The PDK used here is IHP SG13G2 with a modified .lib file: the timing, capacitance and power values were changed, while the .lef, .gds and wire RC files are unchanged. All results below are for the modified .lib, and differ from what the original PDK gives.

[config.mk]
export PLATFORM = ihp-sg13g2
export DESIGN_NAME = decode_stage
export DESIGN_NICKNAME = d
export VERILOG_FILES = /design/src/rtl/decode_pkg.sv /design/src/rtl/instr_decoder.sv /design/src/rtl/decode_stage.sv
export SDC_FILE = /design/constraint.sdc
export NUM_CORES = 2
export LEC_CHECK = 0
export ABC_AREA = 1
export BUFFER_PORTS_ARGS = -buffer_cell sg13g2_buf_2
export CAP_MARGIN = 10
export CORE_MARGIN = 22
export CORE_UTILIZATION = 65
export CTS_CLUSTER_DIAMETER = 40
export DETAILED_ROUTE_END_ITERATION = 10
export LIB_FILES = /design/modified/sg13g2_stdcell_typ_1p20V_25C.lib
export MAX_ROUTING_LAYER = Metal4
export PLACE_DENSITY = 0.88
export SYNTH_ARGS = -nofsm -noshare
export SYNTH_HDL_FRONTEND = slang
export SYNTH_SLANG_ARGS = --single-unit
[constraint.sdc]
create_clock -name clk -period 2.5 [get_ports clk]
set_input_delay 0.125 -clock clk [delete_from_list [all_inputs] [get_ports clk]]
set_output_delay 0.125 -clock clk [all_outputs]
set_load 0.02 [all_outputs]
[src/rtl/decode_pkg.sv]
// Shared decode definitions: opcode/ALU constants, the control bundle and its width.
package decode_pkg;

  // Primary opcodes (instruction[31:26])
  localparam logic [5:0] OpRtype = 6'h00;
  localparam logic [5:0] OpJ     = 6'h02;
  localparam logic [5:0] OpJal   = 6'h03;
  localparam logic [5:0] OpBeq   = 6'h04;
  localparam logic [5:0] OpBgtz  = 6'h07;
  localparam logic [5:0] OpAddi  = 6'h08;
  localparam logic [5:0] OpAddiu = 6'h09;
  localparam logic [5:0] OpSlti  = 6'h0A;
  localparam logic [5:0] OpAndi  = 6'h0C;
  localparam logic [5:0] OpOri   = 6'h0D;
  localparam logic [5:0] OpXori  = 6'h0E;
  localparam logic [5:0] OpLui   = 6'h0F;
  localparam logic [5:0] OpLb    = 6'h20;
  localparam logic [5:0] OpLh    = 6'h21;
  localparam logic [5:0] OpLw    = 6'h23;
  localparam logic [5:0] OpLbu   = 6'h24;
  localparam logic [5:0] OpLhu   = 6'h25;
  localparam logic [5:0] OpSb    = 6'h28;
  localparam logic [5:0] OpSh    = 6'h29;
  localparam logic [5:0] OpSw    = 6'h2B;

  // R-type function codes that need special handling
  localparam logic [5:0] FnJr = 6'h08;

  // ALU operations reuse the R-type funct encoding; LUI gets a private code
  localparam logic [5:0] AluAdd  = 6'h20;
  localparam logic [5:0] AluAddu = 6'h21;
  localparam logic [5:0] AluSub  = 6'h22;
  localparam logic [5:0] AluSlt  = 6'h2A;
  localparam logic [5:0] AluLui  = 6'h3F;

  localparam logic [1:0] SizeByte = 2'd0;
  localparam logic [1:0] SizeHalf = 2'd1;
  localparam logic [1:0] SizeWord = 2'd2;

  typedef struct packed {
    logic [5:0] alu_op;
    logic [1:0] access_size;
    logic       byte_s;    // sign-extend sub-word load data
    logic       alu_in_b;  // ALU operand B is the immediate
    logic       d_mem_we;
    logic       rwd;       // write-back data comes from memory
    logic       br;
    logic       jp;
    logic       g_t;       // branch on greater-than-zero
    logic       sign_x;
    logic       nop;
    logic       mem_op;
    logic       link;
    logic       rwe;
    logic       r_dst;
    logic       uses_rt;
    logic       is_load;
  } ctrl_t;

  localparam int unsigned CTRL_W = $bits(ctrl_t);

  // Memory access size from the low opcode bits (x0 byte, x1 half, x3 word)
  function automatic logic [1:0] mem_size(input logic [5:0] op);
    if (op[1:0] == 2'b11) return SizeWord;
    return op[0] ? SizeHalf : SizeByte;
  endfunction

endpackage

[src/rtl/instr_decoder.sv]
// Combinational instruction decoder: register fields, extended immediate, control bundle.
module instr_decoder
  import decode_pkg::*;
#(
  parameter int unsigned DATA_W = 32
) (
  input  logic [31:0]       instr_i,
  output logic [4:0]        rs_o,
  output logic [4:0]        rt_o,
  output logic [4:0]        rd_o,
  output logic [DATA_W-1:0] imm_o,
  output ctrl_t             ctrl_o
);

  logic [5:0] op;
  logic [5:0] funct;
  logic       is_nop;

  assign op     = instr_i[31:26];
  assign funct  = instr_i[5:0];
  assign is_nop = (instr_i == 32'h0);
  assign rs_o   = instr_i[25:21];
  assign rt_o   = instr_i[20:16];
  assign rd_o   = instr_i[15:11];

  // Opcode to control bundle; unknown opcodes decode to an inert bundle
  always_comb begin
    ctrl_o     = '0;
    ctrl_o.nop = is_nop;
    case (op)
      OpRtype: begin
        if (funct == FnJr) begin
          ctrl_o.jp = 1'b1;
        end else begin
          ctrl_o.alu_op  = funct;
          ctrl_o.r_dst   = 1'b1;
          ctrl_o.uses_rt = 1'b1;
          ctrl_o.rwe     = !is_nop;
        end
      end
      OpJ: ctrl_o.jp = 1'b1;
      OpJal: begin
        ctrl_o.jp   = 1'b1;
        ctrl_o.link = 1'b1;
        ctrl_o.rwe  = 1'b1;
      end
      OpBeq: begin
        ctrl_o.br      = 1'b1;
        ctrl_o.uses_rt = 1'b1;
        ctrl_o.sign_x  = 1'b1;
        ctrl_o.alu_op  = AluSub;
      end
      OpBgtz: begin
        ctrl_o.br     = 1'b1;
        ctrl_o.g_t    = 1'b1;
        ctrl_o.sign_x = 1'b1;
        ctrl_o.alu_op = AluSlt;
      end
      OpAddi, OpAddiu, OpSlti: begin
        ctrl_o.rwe      = 1'b1;
        ctrl_o.alu_in_b = 1'b1;
        ctrl_o.sign_x   = 1'b1;
        ctrl_o.alu_op   = (op == OpAddi) ? AluAdd : (op == OpAddiu) ? AluAddu : AluSlt;
      end
      OpAndi, OpOri, OpXori: begin
        ctrl_o.rwe      = 1'b1;
        ctrl_o.alu_in_b = 1'b1;
        // andi/ori/xori low opcode bits line up with funct 0x24/0x25/0x26
        ctrl_o.alu_op   = {4'b1001, op[1:0]};
      end
      OpLui: begin
        ctrl_o.rwe      = 1'b1;
        ctrl_o.alu_in_b = 1'b1;
        ctrl_o.alu_op   = AluLui;
      end
      OpLb, OpLh, OpLw, OpLbu, OpLhu: begin
        ctrl_o.rwe         = 1'b1;
        ctrl_o.alu_in_b    = 1'b1;
        ctrl_o.sign_x      = 1'b1;
        ctrl_o.mem_op      = 1'b1;
        ctrl_o.rwd         = 1'b1;
        ctrl_o.is_load     = 1'b1;
        ctrl_o.alu_op      = AluAdd;
        ctrl_o.access_size = mem_size(op);
        ctrl_o.byte_s      = !op[2];
      end
      OpSb, OpSh, OpSw: begin
        ctrl_o.d_mem_we    = 1'b1;
        ctrl_o.mem_op      = 1'b1;
        ctrl_o.alu_in_b    = 1'b1;
        ctrl_o.sign_x      = 1'b1;
        ctrl_o.uses_rt     = 1'b1;
        ctrl_o.alu_op      = AluAdd;
        ctrl_o.access_size = mem_size(op);
      end
      default: ;
    endcase
  end

  assign imm_o = ctrl_o.sign_x ? {{(DATA_W-16){instr_i[15]}}, instr_i[15:0]}
                               : {{(DATA_W-16){1'b0}}, instr_i[15:0]};

endmodule

[src/rtl/decode_stage.sv]
// Decode stage: register file, load scoreboard, valid/ready handshake and output register.
// Optional build macro DECODE_WB_BYPASS_EN forwards same-cycle write-back data to operands
// and lets that write-back release a scoreboard stall in the same cycle.
module decode_stage
  import decode_pkg::*;
#(
  parameter int unsigned DATA_W   = 32,
  parameter int unsigned NUM_REGS = 32,
  parameter int unsigned SP_IDX   = 29,
  parameter logic [31:0] SP_RESET = 32'h7FFF_FFF0,
  parameter int unsigned LINK_IDX = NUM_REGS - 1,
  localparam int unsigned AW      = $clog2(NUM_REGS)
) (
  input  logic              clk,
  input  logic              rst_n,
  input  logic              in_valid,
  output logic              in_ready,
  input  logic [31:0]       pc,
  input  logic [31:0]       instruction,
  input  logic              flush,
  input  logic              wb_en,
  input  logic [AW-1:0]     wb_addr,
  input  logic [DATA_W-1:0] wb_data,
  output logic              out_valid,
  input  logic              out_ready,
  output logic [31:0]       out_pc,
  output logic [DATA_W-1:0] out_s1,
  output logic [DATA_W-1:0] out_s2,
  output logic [DATA_W-1:0] out_imm,
  output logic [AW-1:0]     out_dest,
  output ctrl_t             out_ctrl,
  output logic [DATA_W-1:0] stack_pointer
);

  localparam logic [AW-1:0] SpAddr   = AW'(SP_IDX);
  localparam logic [AW-1:0] LinkAddr = AW'(LINK_IDX);

  typedef struct packed {
    logic [31:0]       pc;
    logic [DATA_W-1:0] s1;
    logic [DATA_W-1:0] s2;
    logic [DATA_W-1:0] imm;
    logic [AW-1:0]     dest;
    ctrl_t             ctrl;
  } bundle_t;

  logic [4:0]        rs_f, rt_f, rd_f;
  logic [DATA_W-1:0] imm;
  ctrl_t             ctrl;
  logic [AW-1:0]     rs, rt, rd, dest;
  logic [DATA_W-1:0] s1_val, s2_val;
  logic              s1_busy, s2_busy, stall, xfer;

  logic [DATA_W-1:0] rf_q [NUM_REGS];
  logic [DATA_W-1:0] rf_d [NUM_REGS];
  logic [NUM_REGS-1:0] busy_q, busy_d;
  logic              out_valid_q, out_valid_d;
  bundle_t           bundle_q, bundle_d;

  instr_decoder #(
    .DATA_W(DATA_W)
  ) u_dec (
    .instr_i(instruction),
    .rs_o   (rs_f),
    .rt_o   (rt_f),
    .rd_o   (rd_f),
    .imm_o  (imm),
    .ctrl_o (ctrl)
  );

  assign rs   = AW'(rs_f);
  assign rt   = AW'(rt_f);
  assign rd   = AW'(rd_f);
  assign dest = ctrl.link ? LinkAddr : (ctrl.r_dst ? rd : rt);

  // Operand read; register 0 is hard-wired to zero
  always_comb begin
    s1_val = (rs == '0) ? '0 : rf_q[rs];
    s2_val = (rt == '0) ? '0 : rf_q[rt];
`ifdef DECODE_WB_BYPASS_EN
    if (wb_en && wb_addr == rs && rs != '0) s1_val = wb_data;
    if (wb_en && wb_addr == rt && rt != '0) s2_val = wb_data;
`endif
  end

  // Hazard check: s1 is always treated as read, rt only when the instruction uses it
  always_comb begin
    s1_busy = busy_q[rs];
    s2_busy = busy_q[rt] && ctrl.uses_rt;
`ifdef DECODE_WB_BYPASS_EN
    if (wb_en && wb_addr == rs) s1_busy = 1'b0;
    if (wb_en && wb_addr == rt) s2_busy = 1'b0;
`endif
    stall = s1_busy || s2_busy;
  end

  assign in_ready = !stall && (!out_valid_q || out_ready);
  // flush discards an instruction even if the handshake completed
  assign xfer     = in_valid && in_ready && !flush;

  // Register file write-back; writes to register 0 are dropped
  always_comb begin
    rf_d = rf_q;
    if (wb_en && wb_addr != '0) rf_d[wb_addr] = wb_data;
  end

  // Scoreboard: load issue sets the busy bit, write-back clears it, set wins on collision
  always_comb begin
    busy_d = busy_q;
    if (wb_en) busy_d[wb_addr] = 1'b0;
    if (xfer && ctrl.is_load && dest != '0) busy_d[dest] = 1'b1;
  end

  // Output register: load on transfer, hold while stalled downstream, drop on flush
  always_comb begin
    bundle_d    = bundle_q;
    out_valid_d = out_valid_q;
    if (flush) begin
      out_valid_d = 1'b0;
    end else if (xfer) begin
      out_valid_d   = 1'b1;
      bundle_d.pc   = pc;
      bundle_d.s1   = s1_val;
      bundle_d.s2   = s2_val;
      bundle_d.imm  = imm;
      bundle_d.dest = dest;
      bundle_d.ctrl = ctrl;
    end else if (out_ready) begin
      out_valid_d = 1'b0;
    end
  end

  // State update with asynchronous reset
  always_ff @(posedge clk or negedge rst_n) begin
    if (!rst_n) begin
      out_valid_q <= 1'b0;
      bundle_q    <= '0;
      busy_q      <= '0;
      for (int unsigned i = 0; i < NUM_REGS; i++) begin
        rf_q[i[AW-1:0]] <= (i == SP_IDX) ? DATA_W'(SP_RESET) : '0;
      end
    end else begin
      out_valid_q <= out_valid_d;
      bundle_q    <= bundle_d;
      busy_q      <= busy_d;
      rf_q        <= rf_d;
    end
  end

  assign out_valid     = out_valid_q;
  assign out_pc        = bundle_q.pc;
  assign out_s1        = bundle_q.s1;
  assign out_s2        = bundle_q.s2;
  assign out_imm       = bundle_q.imm;
  assign out_dest      = bundle_q.dest;
  assign out_ctrl      = bundle_q.ctrl;
  assign stack_pointer = rf_q[SpAddr];

endmodule

[ihp-sg13g2_excerpts/config.mk]
# From ihp-sg13g2/config.mk (excerpt)
# A value set with ?= is a default, which the design's own settings replace.
export DONT_USE_CELLS += \
sg13g2_lgcp_1 \
sg13g2_sighold \
sg13g2_slgcp_1 \
sg13g2_dfrbp_2
export CORE_MARGIN ?= 17.5
export PLACE_DENSITY ?= 0.65
export MIN_ROUTING_LAYER    ?= Metal2
export MAX_ROUTING_LAYER    ?= Metal5
[ihp-sg13g2_excerpts/tech.lef]
# From ihp-sg13g2/lef/sg13g2_tech.lef (excerpt)
LAYER Metal2
  TYPE ROUTING ;
  DIRECTION VERTICAL ;
  PITCH 0.48 ;
  WIDTH 0.20 ;
END Metal2
LAYER Metal3
  TYPE ROUTING ;
  DIRECTION HORIZONTAL ;
  PITCH 0.42 ;
  WIDTH 0.20 ;
END Metal3
LAYER Metal4
  TYPE ROUTING ;
  DIRECTION VERTICAL ;
  PITCH 0.48 ;
  WIDTH 0.20 ;
END Metal4
LAYER Metal5
  TYPE ROUTING ;
  DIRECTION HORIZONTAL ;
  PITCH 0.42 ;
  WIDTH 0.20 ;
END Metal5
# From ihp-sg13g2/lef/sg13g2_stdcell.lef (excerpt)
SITE CoreSite
  CLASS CORE ;
  SIZE 0.48 BY 3.78 ;
END CoreSite
[ihp-sg13g2_excerpts/setRC.tcl]
# From ihp-sg13g2/setRC.tcl (excerpt)
# kohm/um and pF/um, for estimates until the routed wires are extracted.
set_layer_rc -layer Metal2 -resistance 2.53519E-03 -capacitance 1.69121E-04
set_layer_rc -layer Metal3 -resistance 1.54329E-03 -capacitance 1.82832E-04
set_layer_rc -layer Metal4 -resistance 6.31424E-04 -capacitance 1.66454E-04
set_layer_rc -layer Metal5 -resistance 6.84051E-04 -capacitance 8.57431E-05
set_wire_rc -signal -resistance 2.07259E-03 -capacitance 1.73072E-04
set_wire_rc -clock -resistance 2.48603E-03 -capacitance 1.44812E-04
[ihp-sg13g2_excerpts/modified/cells.lib]
/* Modified .lib (not the original IHP SG13G2 values) */
/* An excerpt, not the whole library; the values are the modified ones that the flow read. It holds,
   for a selection of cell families, the type with the most instances after synthesis. Some cells of
   the worst setup path after synthesis are included. Delay tables are given for some arcs of that
   path, cut to the rows and columns near its slews and loads. Further tables are examples, with
   their first few index points only. Everything else is left out. */
/* /design/modified/sg13g2_stdcell_typ_1p20V_25C.lib (modified) */
library (sg13g2_stdcell_typ_1p20V_25C) {
  delay_model : table_lookup;
  capacitive_load_unit (1,pf);
  leakage_power_unit : "1pW";
  time_unit : "1ns";
  voltage_unit : "1V";
  nom_voltage : 1.2;
  power_lut_template (POWER_7x7ds1) {
    variable_1 : input_transition_time;
    variable_2 : total_output_net_capacitance;
  }
  lu_table_template (TIMING_DELAY_7x7ds1) {
    variable_1 : input_net_transition;
    variable_2 : total_output_net_capacitance;
  }
  power_lut_template (passive_POWER_7x1ds1) {
    variable_1 : input_transition_time;
  }
  cell (sg13g2_a21oi_1) {
    area : 9.072;
    cell_leakage_power : 121.346;
    pin (Y) {
      direction : "output";
      function : "!((A1*A2)+B1)";
      max_capacitance : 0.3;
      timing () {
        related_pin : "A1";
        timing_sense : negative_unate;
        timing_type : combinational;
        cell_rise (TIMING_DELAY_7x7ds1) {
          index_1 ("0.0186, 0.0966");
          index_2 ("0.001, 0.0234, 0.039");
          values ( \
            "0.059576, 0.226953, 0.341295", \
            "0.0922627, 0.268176, 0.383056" \
          );
        }
      }
      internal_power () {
        related_pin : "B1";
        rise_power (POWER_7x7ds1) {
          index_1 ("0.0186, 0.0966, 0.174");
          index_2 ("0.001, 0.0234, 0.039");
          values ( \
            "0.00277802, 0.0033323, 0.00328117", \
            "0.00270439, 0.00302401, 0.00308351", \
            "0.00289515, 0.00292918, 0.00300289" \
          );
        }
      }
    }
    pin (A1) {
      direction : "input";
      capacitance : 0.00265225;
    }
    pin (A2) {
      direction : "input";
      capacitance : 0.00268355;
    }
    pin (B1) {
      direction : "input";
      capacitance : 0.0025329;
    }
  }
  cell (sg13g2_and2_1) {
    area : 9.072;
    cell_leakage_power : 97.7031;
    pin (X) {
      direction : "output";
      function : "(A*B)";
      max_capacitance : 0.3;
      timing () {
        related_pin : "A";
        timing_sense : positive_unate;
        timing_type : combinational;
        cell_rise (TIMING_DELAY_7x7ds1) {
          index_1 ("0.0186, 0.0966");
          index_2 ("0.001, 0.0234, 0.039");
          values ( \
            "0.0868497, 0.176957, 0.234208", \
            "0.129018, 0.220401, 0.277552" \
          );
        }
      }
    }
    pin (A) {
      direction : "input";
      capacitance : 0.00188149;
    }
    pin (B) {
      direction : "input";
      capacitance : 0.00187673;
    }
  }
  cell (sg13g2_buf_1) {
    area : 7.2576;
    cell_leakage_power : 69.4997;
    pin (X) {
      direction : "output";
      function : "A";
      max_capacitance : 0.3;
    }
    pin (A) {
      direction : "input";
      capacitance : 0.00215022;
    }
  }
  cell (sg13g2_buf_2) {
    area : 9.072;
    pin (X) {
      direction : "output";
      function : "A";
      max_capacitance : 0.6;
      timing () {
        related_pin : "A";
        timing_sense : positive_unate;
        timing_type : combinational;
        cell_rise (TIMING_DELAY_7x7ds1) {
          index_1 ("0.0186, 0.0966");
          index_2 ("0.001, 0.0468");
          values ( \
            "0.0555076, 0.12494", \
            "0.0925733, 0.163076" \
          );
        }
      }
    }
    pin (A) {
      direction : "input";
      capacitance : 0.0024883;
    }
  }
  cell (sg13g2_dfrbpq_1) {
    area : 48.9888;
    cell_leakage_power : 500.306;
    pin (Q) {
      direction : "output";
      function : "IQ";
      max_capacitance : 0.3;
      timing () {
        related_pin : "CLK";
        timing_sense : non_unate;
        timing_type : rising_edge;
        cell_rise (TIMING_DELAY_7x7ds1) {
          index_1 ("0.0186, 0.0966, 0.174");
          index_2 ("0.001, 0.0234");
          values ( \
            "0.146933, 0.208263", \
            "0.18225, 0.24412", \
            "0.206379, 0.268135" \
          );
        }
      }
    }
    pin (CLK) {
      direction : "input";
      capacitance : 0.00188338;
      internal_power () {
        rise_power (passive_POWER_7x1ds1) {
          index_1 ("0.0186, 0.0966");
          values ( \
            "0.013919, 0.0134322" \
          );
        }
      }
    }
    pin (D) {
      direction : "input";
      capacitance : 0.000965342;
    }
    pin (RESET_B) {
      direction : "input";
      capacitance : 0.00345893;
    }
    ff (IQ,IQN) {
      clear : "RESET_B'";
      clocked_on : "CLK";
      next_state : "D";
    }
  }
  cell (sg13g2_inv_1) {
    area : 5.4432;
    cell_leakage_power : 37.1719;
    pin (Y) {
      direction : "output";
      function : "!(A)";
      max_capacitance : 0.3;
      timing () {
        related_pin : "A";
        timing_sense : negative_unate;
        timing_type : combinational;
        cell_rise (TIMING_DELAY_7x7ds1) {
          index_1 ("0.0186, 0.0966, 0.174");
          index_2 ("0.001, 0.0234, 0.039");
          values ( \
            "0.0176856, 0.0730113, 0.110198", \
            "0.0342567, 0.109546, 0.148214", \
            "0.042535, 0.138486, 0.181664" \
          );
        }
      }
    }
    pin (A) {
      direction : "input";
      capacitance : 0.00275275;
    }
  }
  cell (sg13g2_mux2_1) {
    area : 18.144;
    cell_leakage_power : 246.339;
    pin (X) {
      direction : "output";
      function : "(!S*A0)+(S*A1)";
      max_capacitance : 0.3;
      timing () {
        related_pin : "A0";
        timing_sense : positive_unate;
        timing_type : combinational;
        cell_rise (TIMING_DELAY_7x7ds1) {
          index_1 ("0.0186, 0.0966");
          index_2 ("0.001, 0.0234");
          values ( \
            "0.0948702, 0.179673", \
            "0.137516, 0.222718" \
          );
        }
      }
    }
    pin (A0) {
      direction : "input";
      capacitance : 0.00250249;
    }
    pin (A1) {
      direction : "input";
      capacitance : 0.00259615;
    }
    pin (S) {
      direction : "input";
      capacitance : 0.00454528;
    }
  }
  cell (sg13g2_nand2_1) {
    area : 7.2576;
    cell_leakage_power : 74.746;
    pin (Y) {
      direction : "output";
      function : "!(A*B)";
      max_capacitance : 0.3;
    }
    pin (A) {
      direction : "input";
      capacitance : 0.00268391;
    }
    pin (B) {
      direction : "input";
      capacitance : 0.00276965;
    }
  }
  cell (sg13g2_nand2_2) {
    area : 10.8864;
    pin (Y) {
      direction : "output";
      function : "!(A*B)";
      max_capacitance : 0.6;
      timing () {
        related_pin : "A";
        timing_sense : negative_unate;
        timing_type : combinational;
        cell_rise (TIMING_DELAY_7x7ds1) {
          index_1 ("0.0186, 0.0966");
          index_2 ("0.001, 0.0468, 0.078");
          values ( \
            "0.0261693, 0.110967, 0.166484", \
            "0.049884, 0.165571, 0.223014" \
          );
        }
      }
      timing () {
        related_pin : "B";
        timing_sense : negative_unate;
        timing_type : combinational;
        cell_rise (TIMING_DELAY_7x7ds1) {
          index_1 ("0.0186, 0.0966");
          index_2 ("0.001, 0.0468");
          values ( \
            "0.0315043, 0.115616", \
            "0.0624291, 0.170885" \
          );
        }
        cell_fall (TIMING_DELAY_7x7ds1) {
          index_1 ("0.0186, 0.0966, 0.174");
          index_2 ("0.001, 0.0468");
          values ( \
            "0.0429309, 0.170477", \
            "0.073415, 0.217796", \
            "0.0905297, 0.25818" \
          );
        }
      }
    }
    pin (A) {
      direction : "input";
      capacitance : 0.00520021;
    }
    pin (B) {
      direction : "input";
      capacitance : 0.00531321;
    }
  }
  cell (sg13g2_nand3_1) {
    area : 9.072;
    pin (Y) {
      direction : "output";
      function : "!(A*B*C)";
      max_capacitance : 0.3;
      timing () {
        related_pin : "C";
        timing_sense : negative_unate;
        timing_type : combinational;
        cell_fall (TIMING_DELAY_7x7ds1) {
          index_1 ("0.0186, 0.0966, 0.174");
          index_2 ("0.001, 0.0234");
          values ( \
            "0.0731534, 0.246417", \
            "0.106103, 0.286417", \
            "0.127858, 0.320234" \
          );
        }
      }
    }
    pin (A) {
      direction : "input";
      capacitance : 0.00267819;
    }
    pin (B) {
      direction : "input";
      capacitance : 0.00279883;
    }
    pin (C) {
      direction : "input";
      capacitance : 0.00277063;
    }
  }
  cell (sg13g2_nor2_1) {
    area : 7.2576;
    cell_leakage_power : 67.168;
    pin (Y) {
      direction : "output";
      function : "!(A+B)";
      max_capacitance : 0.3;
      timing () {
        related_pin : "B";
        timing_sense : negative_unate;
        timing_type : combinational;
        cell_fall (TIMING_DELAY_7x7ds1) {
          index_1 ("0.0186, 0.0966");
          index_2 ("0.001, 0.0234");
          values ( \
            "0.0291785, 0.098075", \
            "0.0574513, 0.159309" \
          );
        }
      }
    }
    pin (A) {
      direction : "input";
      capacitance : 0.00258458;
    }
    pin (B) {
      direction : "input";
      capacitance : 0.0024812;
    }
  }
  cell (sg13g2_nor2b_2) {
    area : 12.7008;
    pin (Y) {
      direction : "output";
      function : "!(A+!B_N)";
      max_capacitance : 0.6;
      timing () {
        related_pin : "A";
        timing_sense : negative_unate;
        timing_type : combinational;
        cell_rise (TIMING_DELAY_7x7ds1) {
          index_1 ("0.0966, 0.174");
          index_2 ("0.001, 0.0468");
          values ( \
            "0.068236, 0.268983", \
            "0.0820653, 0.313643" \
          );
        }
      }
    }
    pin (A) {
      direction : "input";
      capacitance : 0.0048209;
    }
    pin (B_N) {
      direction : "input";
      capacitance : 0.0022784;
    }
  }
  cell (sg13g2_o21ai_1) {
    area : 9.072;
    cell_leakage_power : 78.5168;
    pin (Y) {
      direction : "output";
      function : "!((A1+A2)*B1)";
      max_capacitance : 0.3;
      timing () {
        related_pin : "A1";
        timing_sense : negative_unate;
        timing_type : combinational;
        cell_rise (TIMING_DELAY_7x7ds1) {
          index_1 ("0.0186, 0.0966");
          index_2 ("0.001, 0.0234, 0.039");
          values ( \
            "0.0795414, 0.266116, 0.393871", \
            "0.113464, 0.304678, 0.43277" \
          );
        }
      }
      internal_power () {
        related_pin : "B1";
        rise_power (POWER_7x7ds1) {
          index_1 ("0.0186, 0.0966");
          index_2 ("0.001, 0.0234, 0.039");
          values ( \
            "0.00198506, 0.00258703, 0.00257809", \
            "0.00180529, 0.00231037, 0.00235605" \
          );
        }
      }
    }
    pin (A1) {
      direction : "input";
      capacitance : 0.0032704;
    }
    pin (A2) {
      direction : "input";
      capacitance : 0.00324038;
    }
    pin (B1) {
      direction : "input";
      capacitance : 0.00311334;
    }
  }
  cell (sg13g2_or2_1) {
    area : 9.072;
    cell_leakage_power : 68.937;
    pin (X) {
      direction : "output";
      function : "(A+B)";
      max_capacitance : 0.3;
      timing () {
        related_pin : "A";
        timing_sense : positive_unate;
        timing_type : combinational;
        cell_rise (TIMING_DELAY_7x7ds1) {
          index_1 ("0.0186, 0.0966");
          index_2 ("0.001, 0.0234");
          values ( \
            "0.047348, 0.102766", \
            "0.0785655, 0.134424" \
          );
        }
      }
    }
    pin (A) {
      direction : "input";
      capacitance : 0.00170344;
    }
    pin (B) {
      direction : "input";
      capacitance : 0.00158501;
    }
  }
}
The following results are with the modified .lib, not the original.
# Word level (Yosys, flattened, before mapping)

Index checks and enable logic that the tools add are counted.

Add/sub/neg operators: 0
Multipliers: 0
Divide/modulo/power cells: 0
Magnitude comparators: 10
Equality and inequality tests: 21
Shift operators: 0
Mux-type cells: 54
Bitwise operators: 7
Reduce and logical (&&, ||, !) cells: 36

Operators by type and width:

| kind                                                 | number |
|---|---|
| bitwise mux 1024 bit                                 | 1 |
| binary-select mux 32 bit (select 5 bit)              | 2 |
| two-way mux 32 bit                                   | 10 |
| demux 32 bit (select 5 bit)                          | 1 |
| equality test 6 x 4 -> 1 bit (second input constant) | 8 |
| equality test 6 bit (second input constant)          | 8 |
| one-hot mux 6 bit (7 select lines)                   | 1 |
| AND 32 bit                                           | 1 |
| zero test 32 bit                                     | 1 |
| NOT 32 bit                                           | 1 |
| bitwise OR 32 bit                                    | 1 |
| OR reduction 13 bit                                  | 2 |
| < comparator 5 x 6 -> 1 bit (second input constant)  | 4 |
| two-way mux 1 bit                                    | 22 |
| >= comparator 6 bit (second input constant)          | 3 |
| NOT 5 -> 6 bit                                       | 3 |
| OR reduction 15 bit                                  | 1 |
| equality test 6 x 2 -> 1 bit (second input constant) | 2 |
| equality test 6 x 3 -> 1 bit (second input constant) | 2 |
| two-way mux 6 bit                                    | 2 |
| binary-select mux 1 bit (select 5 bit)               | 2 |
| demux 1 bit (select 5 bit)                           | 2 |
| >= comparator 5 x 1 -> 1 bit (second input constant) | 2 |
| logical AND 1 bit                                    | 10 |
| other kinds (21)                                     | 36 |

Register bits after elaboration: 1212
Bits in latches: 0
Bits in writable memories: 0
ROM bits: 0
Bits of input ports: 107
Output and inout port bits: 190
Logic and storage cells: 183
Memories: 0

# Logic depth before layout (Yosys ltp)

Word-level depth: 13
Gate-level depth with buffers: 19
Gate-level depth less buffers: 14

# Hierarchy

From an unflattened synthesis, not the netlist that was laid out.

Cells, all modules: 8083
Area, all modules: 118793.0 um^2

Modules (own cells, without submodules):

| module        | instances | cells an instance | area each (um^2) | sequential area each (um^2) |
|---|---|---|---|---|
| decode_stage  | 1         | 7944              | 117711.7         | 57855.8 |
| instr_decoder | 1         | 139               | 1081.3           | 0.0 |

# Worst setup path before layout

Ideal clock, no wire load.

Path type: in2reg
Start: in instruction[26]
End: reg busy_q[8]
Arrival: 1.523 ns
Data required time: 2.386 ns
Setup slack: 0.864 ns
Stages on the path: 18
Cell sequence: buf_8 nor2_2 nand2_2 nor2_2 buf_8 nand2_2 buf_8 nor2_2 nand3b_1 buf_2 nor2_1 buf_4 nand2_2 nand2_2 nor2b_2 buf_8 nand3_1 nand2_2

Longest elaborated chain between the ends: 12

RTL lines:

| element                                                              | RTL line            | text |
|---|---|---|
| start, declared                                                      | decode_stage.sv:19  | `input logic [31:0] instruction,` |
| branches (longest 11 deep; another with < comparator 5 x 6 -> 1 bit) | --                  |  |
| two-way mux 32 bit *                                                 | decode_stage.sv:111 | `if (xfer && ctrl.is_load && dest != '0) busy_d[dest] = 1'b1;` |
| net busy_d[8]                                                        | decode_stage.sv:56  | `logic [NUM_REGS-1:0] busy_q, busy_d;` |
| end signal, assigned                                                 | decode_stage.sv:145 | `busy_q <= busy_d;` |
| end, declared                                                        | decode_stage.sv:56  |  |

Mark *: on every way through the listed nets, which the timed path passes.
A chain may end at the register's enable or synchronous reset.

# Worst setup path in the final report

Start: in instruction[31]
End: reg out_valid_q, in the netlist out_valid

Longest elaborated chain between the ends: 11

RTL lines:

| element                                                                    | RTL line            | text |
|---|---|---|
| equality test 6 x 3 -> 1 bit / equality test 6 bit (equally long branches) | instr_decoder.sv:30 | `case (op)` |
| OR reduction 4 bit (no source line)                                        | --                  |  |
| one-hot mux 1 bit (2 select lines) *                                       | instr_decoder.sv:30 |  |
| logical AND 1 bit *                                                        | decode_stage.sv:89  | `s2_busy = busy_q[rt] && ctrl.uses_rt;` |
| logical OR 1 bit *                                                         | decode_stage.sv:94  | `stall = s1_busy \|\| s2_busy;` |
| zero test 1 bit *                                                          | decode_stage.sv:97  | `assign in_ready = !stall && (!out_valid_q \|\| out_ready);` |
| logical AND 1 bit *                                                        | decode_stage.sv:97  |  |
| logical AND 1 bit * (2 in series)                                          | decode_stage.sv:99  | `assign xfer = in_valid && in_ready && !flush;` |
| two-way mux 1 bit                                                          | decode_stage.sv:120 | `end else if (xfer) begin` |
| two-way mux 1 bit                                                          | decode_stage.sv:118 | `if (flush) begin` |
| end signal, assigned                                                       | decode_stage.sv:143 | `out_valid_q <= out_valid_d;` |
| end, declared                                                              | decode_stage.sv:57  | `logic out_valid_q, out_valid_d;` |

Mark *: on every way between the ends. The rest lies on a longest branch, timed or not.

# The excerpt's cells in the synthesized netlist

Instances and area:

| cell type        | number | area of all instances (um^2) |
|---|---|---|
| o21ai_1          | 1246   | 11303.7 |
| a21oi_1          | 1218   | 11049.7 |
| dfrbpq_1         | 1165   | 57072.0 |
| nand2_1          | 1039   | 7540.6 |
| inv_1            | 600    | 3265.9 |
| buf_1            | 569    | 4129.6 |
| nor2_1           | 555    | 4028.0 |
| nand3_1          | 307    | 2785.1 |
| buf_2            | 174    | 1578.5 |
| mux2_1           | 142    | 2576.4 |
| nand2_2          | 36     | 391.9 |
| and2_1           | 18     | 163.3 |
| or2_1            | 15     | 136.1 |
| nor2b_2          | 3      | 38.1 |
| other types (16) | 572    | 6807.1 |
| total            | 7659   | 112866.1 |

# Cell delays on the worst setup path before layout

Ideal clock, no wire load.

Path type: in2reg
Arrival at the input port: 0.1250 ns

Arc by arc:

| cell type | timing arc | edge in and out | slew at the input (ns) | load capacitance (pF) | arc delay (ns) | arrival at the output (ns) |
|---|---|---|---|---|---|---|
| buf_8     | A -> X     | fall -> fall    | 0.0000                 | 0.0182                | 0.0596         | 0.1846 |
| nor2_2    | A -> Y     | fall -> rise    | 0.0216                 | 0.0055                | 0.0716         | 0.2562 |
| nand2_2   | B -> Y     | rise -> fall    | 0.0560                 | 0.0071                | 0.0755         | 0.3317 |
| nor2_2    | B -> Y     | fall -> rise    | 0.0570                 | 0.0083                | 0.0871         | 0.4188 |
| buf_8     | A -> X     | rise -> rise    | 0.0775                 | 0.0297                | 0.0948         | 0.5136 |
| nand2_2   | A -> Y     | rise -> fall    | 0.0305                 | 0.0080                | 0.0599         | 0.5736 |
| buf_8     | A -> X     | fall -> fall    | 0.0490                 | 0.0414                | 0.0909         | 0.6645 |
| nor2_2    | B -> Y     | fall -> rise    | 0.0316                 | 0.0021                | 0.0504         | 0.7149 |
| nand3b_1  | A_N -> Y   | rise -> rise    | 0.0392                 | 0.0025                | 0.0872         | 0.8022 |
| buf_2     | A -> X     | rise -> rise    | 0.0454                 | 0.0079                | 0.0788         | 0.8809 |
| nor2_1    | B -> Y     | rise -> fall    | 0.0291                 | 0.0034                | 0.0408         | 0.9217 |
| buf_4     | A -> X     | fall -> fall    | 0.0417                 | 0.0240                | 0.0886         | 1.0103 |
| nand2_2   | B -> Y     | fall -> rise    | 0.0335                 | 0.0053                | 0.0457         | 1.0560 |
| nand2_2   | A -> Y     | rise -> fall    | 0.0345                 | 0.0237                | 0.1075         | 1.1634 |
| nor2b_2   | A -> Y     | fall -> rise    | 0.1090                 | 0.0083                | 0.1031         | 1.2666 |
| buf_8     | A -> X     | rise -> rise    | 0.0895                 | 0.0231                | 0.0980         | 1.3646 |
| nand3_1   | C -> Y     | rise -> fall    | 0.0279                 | 0.0051                | 0.1091         | 1.4736 |
| nand2_2   | A -> Y     | fall -> rise    | 0.0944                 | 0.0010                | 0.0491         | 1.5228 |

Arrival: 1.5228 ns
Data required time: 2.3863 ns
Setup slack: 0.8636 ns

The following results are with the modified .lib, not the original.
==> results_dict.tcl <==
set metrics [dict create \
    finClkSkew_ps 64.1 \
    drv_fanout 1 \
    fin_util_pct 77.7 \
    r2r_setup_slack_ps 80 \
    diodes 0 \
    power_frac_comb_pct 11.6 \
    synth-seq-area-share_pct 50.6 \
    cellPowerDensity_nw_per_um2 580 \
    path_cells "dlygate4sd3_1, buf_2, nor2b_1, nand3_1, nand3_1, nor2b_1, nand2_1, nand3_1, buf_2, buf_2, buf_2, buf_1, o21ai_1, dlygate4sd3_1" \
    synth_comb_area_leader "compound AO/OA/AOI/OAI gates" \
    synth_cell_types 30 \
    min-delay-path-class "input pin to register" \
    drtIter0Drc 11800 \
    finalInstanceArea_um2 135000 \
    finalNetCount 8995 \
    tapCellCount 0 \
    period_needed_ps 2560 \
    dieHeight_um 461 \
    internal_power_mw 64.1 \
    vdd_drop_max_v 0.0134 \
    drc_errors 49 \
    crit_path_end_kind "register" \
    routed_wl_um 391000 \
    ant_nets 0 \
    viasPerCell 8.16 \
    clk_path_buf_depth 4 \
    setup_viol 1 \
    synthesis.area_um2 113000 \
    min_delay_worst_endpoint "busy_q[0]" \
    post-place-ws_ps 80.7 \
    max_freq_mhz 390 \
    clock_latency_ps 490 \
    ios 297 \
    worstPathMaxFanout 8 \
    critical_path_class "input pin to register" \
    slew_violations 0 \
    cts_root_buf "buf_16" \
    wl_per_cell_um 43.2 \
    rr_worst_depth 16 \
    fin_ws_ps -63.6 \
    violations "design-rule violations, max-fanout violations, negative setup slack" \
    dr.pass1.iters 11 \
    area_growth_pct 19.2 \
    synth_xor_area_share_pct 0 \
    min_from "wb_addr[2]" \
    ys_seq_elements 1165 \
    muxShareOfSynthArea_pct 2.28 \
    clkPwrFrac_pct 36.7 \
    antenna_found_initial 0 \
    holdPathStages 3 \
    die-area_um2 212000 \
    synthCells 7659 \
    p_sw_mw 13.9 \
    grt.total_usage_pct 31.5 \
    cp_slowest_cell "dlygate4sd3_1" \
    crit_path_max_incr_delay_ps 390 \
    slew_headroom_pct 70.6 \
    ys.warnings.count 1 \
    tns_ps -63.6 \
    place_hpwl_um 262000 \
    synth.avg_cell_area_um2 14.7 \
    core.rowCount 110 \
    critPathLaunchType "input pin" \
    synth_compound_area_share_pct 23.6 \
    synth_ff_type "dfrbpq_1" \
    cp.arrival_ps 2920 \
    r2r-end "out_valid" \
    dpl_cell_area_um2 120000 \
    seqPwrFrac_pct 51.7 \
    worstMarginPinSlew_ps 736 \
    grt_pass1_vias 66300 \
    path_common_cell "buf_2" \
    drive_above_1_share_pct 10.1 \
    die_w_um 461 \
    status "complete, but fails checks" \
    fin_crit_sh_pct 103 \
    vias 73700 \
    cts.sinks 1165 \
    grt_overflow 0 \
    gp_congestion 0.763 \
    rr_startpoint "busy_q[22]" \
    cts_buffers 249 \
    report.final.hold_viol_count 0 \
    yosys.area_share.simple_pct 14.7 \
    worstPathRequired_ps 2860 \
    grt_max_degree 17 \
    portBuffers 296 \
    rsz0062_at_grt "true" \
    start_util_pct 65.2 \
    htree_levels 5 \
    switching_share_pct 17.8 \
    synth_fp_nets 7766 \
    p_leak_nw 3310 \
    cts_tree "built" \
    drv.max_cap_violation_count 0 \
    grt_pass1_wl_um 557000 \
    clk_pin_slew_ps 20 \
    core-area_um2 173000 \
    power_mw 78.0 \
]
==> flip-flops by register name, indices dropped and copies added (netlist names) <==
name and cells:
rf_q 960, stack_pointer 32, out_imm 17, out_valid 1, out_s1 32, out_pc 32
out_s2 32, out_ctrl 22, busy_q 32, out_dest 5
==> kinds of logic (layout without fill, tap and decap cells) <==
group,after synthesis,after routing
DFF,1165,1165
and+or+nand+nor,2124,2124
buffers and inverters,1404,2782
AOI/OAI and AO/OA,2824,2824
muxes,142,142
==> metal layers <==
layer / up-vias / track usage, % / wire length [um]
Metal4: 0 / 7.33 / 83300
Metal3: 10600 / 34.4 / 165000
Metal5: - / - / 0
Metal2: 33700 / 52.1 / 143000
Metal1: 29500 / - / -
==> cell usage after synthesis, drive strengths merged, types with 25 or more instances <==
| cell | n | area share, % |
|---|---|---|
| nand4 | 45 | 0.43 |
| nand2 | 1075 | 7.0 |
| o21ai | 1246 | 10 |
| mux2 | 142 | 2.3 |
| a22oi | 253 | 2.4 |
| nor3 | 25 | 0.20 |
| dfrbpq | 1165 | 51 |
| nor2 | 563 | 3.6 |
| buf | 797 | 5.9 |
| nor2b | 31 | 0.26 |
| nand3 | 307 | 2.5 |
| a221oi | 85 | 1.1 |
| inv | 607 | 2.9 |
| a21oi | 1218 | 9.8 |
==> placed cells by master, fill, tap and decap left out, types with 27 or more instances in the layout <==
cell type	synthesis	routed
a221oi_1	85	85
buf_8	18	43
buf_16	0	257
mux2_1	142	142
nand4_1	45	45
nand2_2	36	36
nand3_1	307	307
nor2b_1	28	27
inv_2	4	33
buf_2	174	447
nand2_1	1039	1039
a22oi_1	253	253
dlygate4sd3_1	0	91
buf_1	569	1230
nor2_1	555	555
dfrbpq_1	1165	1165
o21ai_1	1246	1246
inv_1	600	600
a21oi_1	1218	1218
buf_4	36	49
inv_4	3	32
==> power by group through the flow <==
stage / clock network, mW / logic [mW] / registers [mW]
floorplan: 0 / 4.94 / 39.9
global placement: 0 / 7.72 / 40.1
detailed placement: 0 / 8.07 / 40.2
CTS: 28.2 / 8.57 / 40.2
global route: 29.1 / 9.55 / 40.5
finish: 28.6 / 9.02 / 40.4
==> stage by stage <==
stage	hold WS, ps	std cells
2_1_floorplan	210	7659
3_3_place_gp	271	8542
3_5_place_dp	281	8543
4_1_cts	15.2	9034
5_1_grt	17.0	9037
6_report	101	9037
==> what timing repair did <==
item / 4_1_cts / 5_1_grt
resized for setup: 0 / 1
setup endpoints to repair: 0 / 8
hold endpoints to repair: 218 / 0
setup buffers: 0 / 3
hold buffers: 91 / 0
==> worst max path at each step <==
stage                    startpoint         end  slack, ps  depth (start not counted)
finish              instruction[31]   out_valid        -60                         14
global route        instruction[31]   out_valid        -10                         14
detailed placement  instruction[23]  out_s1[27]         80                         12
CTS                      busy_q[19]   out_valid        170                         15
floorplan           instruction[26]   busy_q[8]        860                         18
global placement    instruction[23]  out_s1[27]        110                         12
==> area by class of cell <==
type	instances	area (um^2)
Timing Repair Buffer	1775	15100
Inverter	607	3330
Clock buffer	342	12700
Fill cell	5976	38600
Sequential cell	1165	57100
Multi-Input combinational cell	5090	45800
Clock inverter	58	526
==> worst max-delay path: cells and delay by family <==
family | cells | cell delay [ps]
AOI/OAI and AO/OA | 1 | 100
buffers and inverters | 7 | 1450
and+or+nand+nor | 6 | 1220
(Power assumes the default switching activity.)
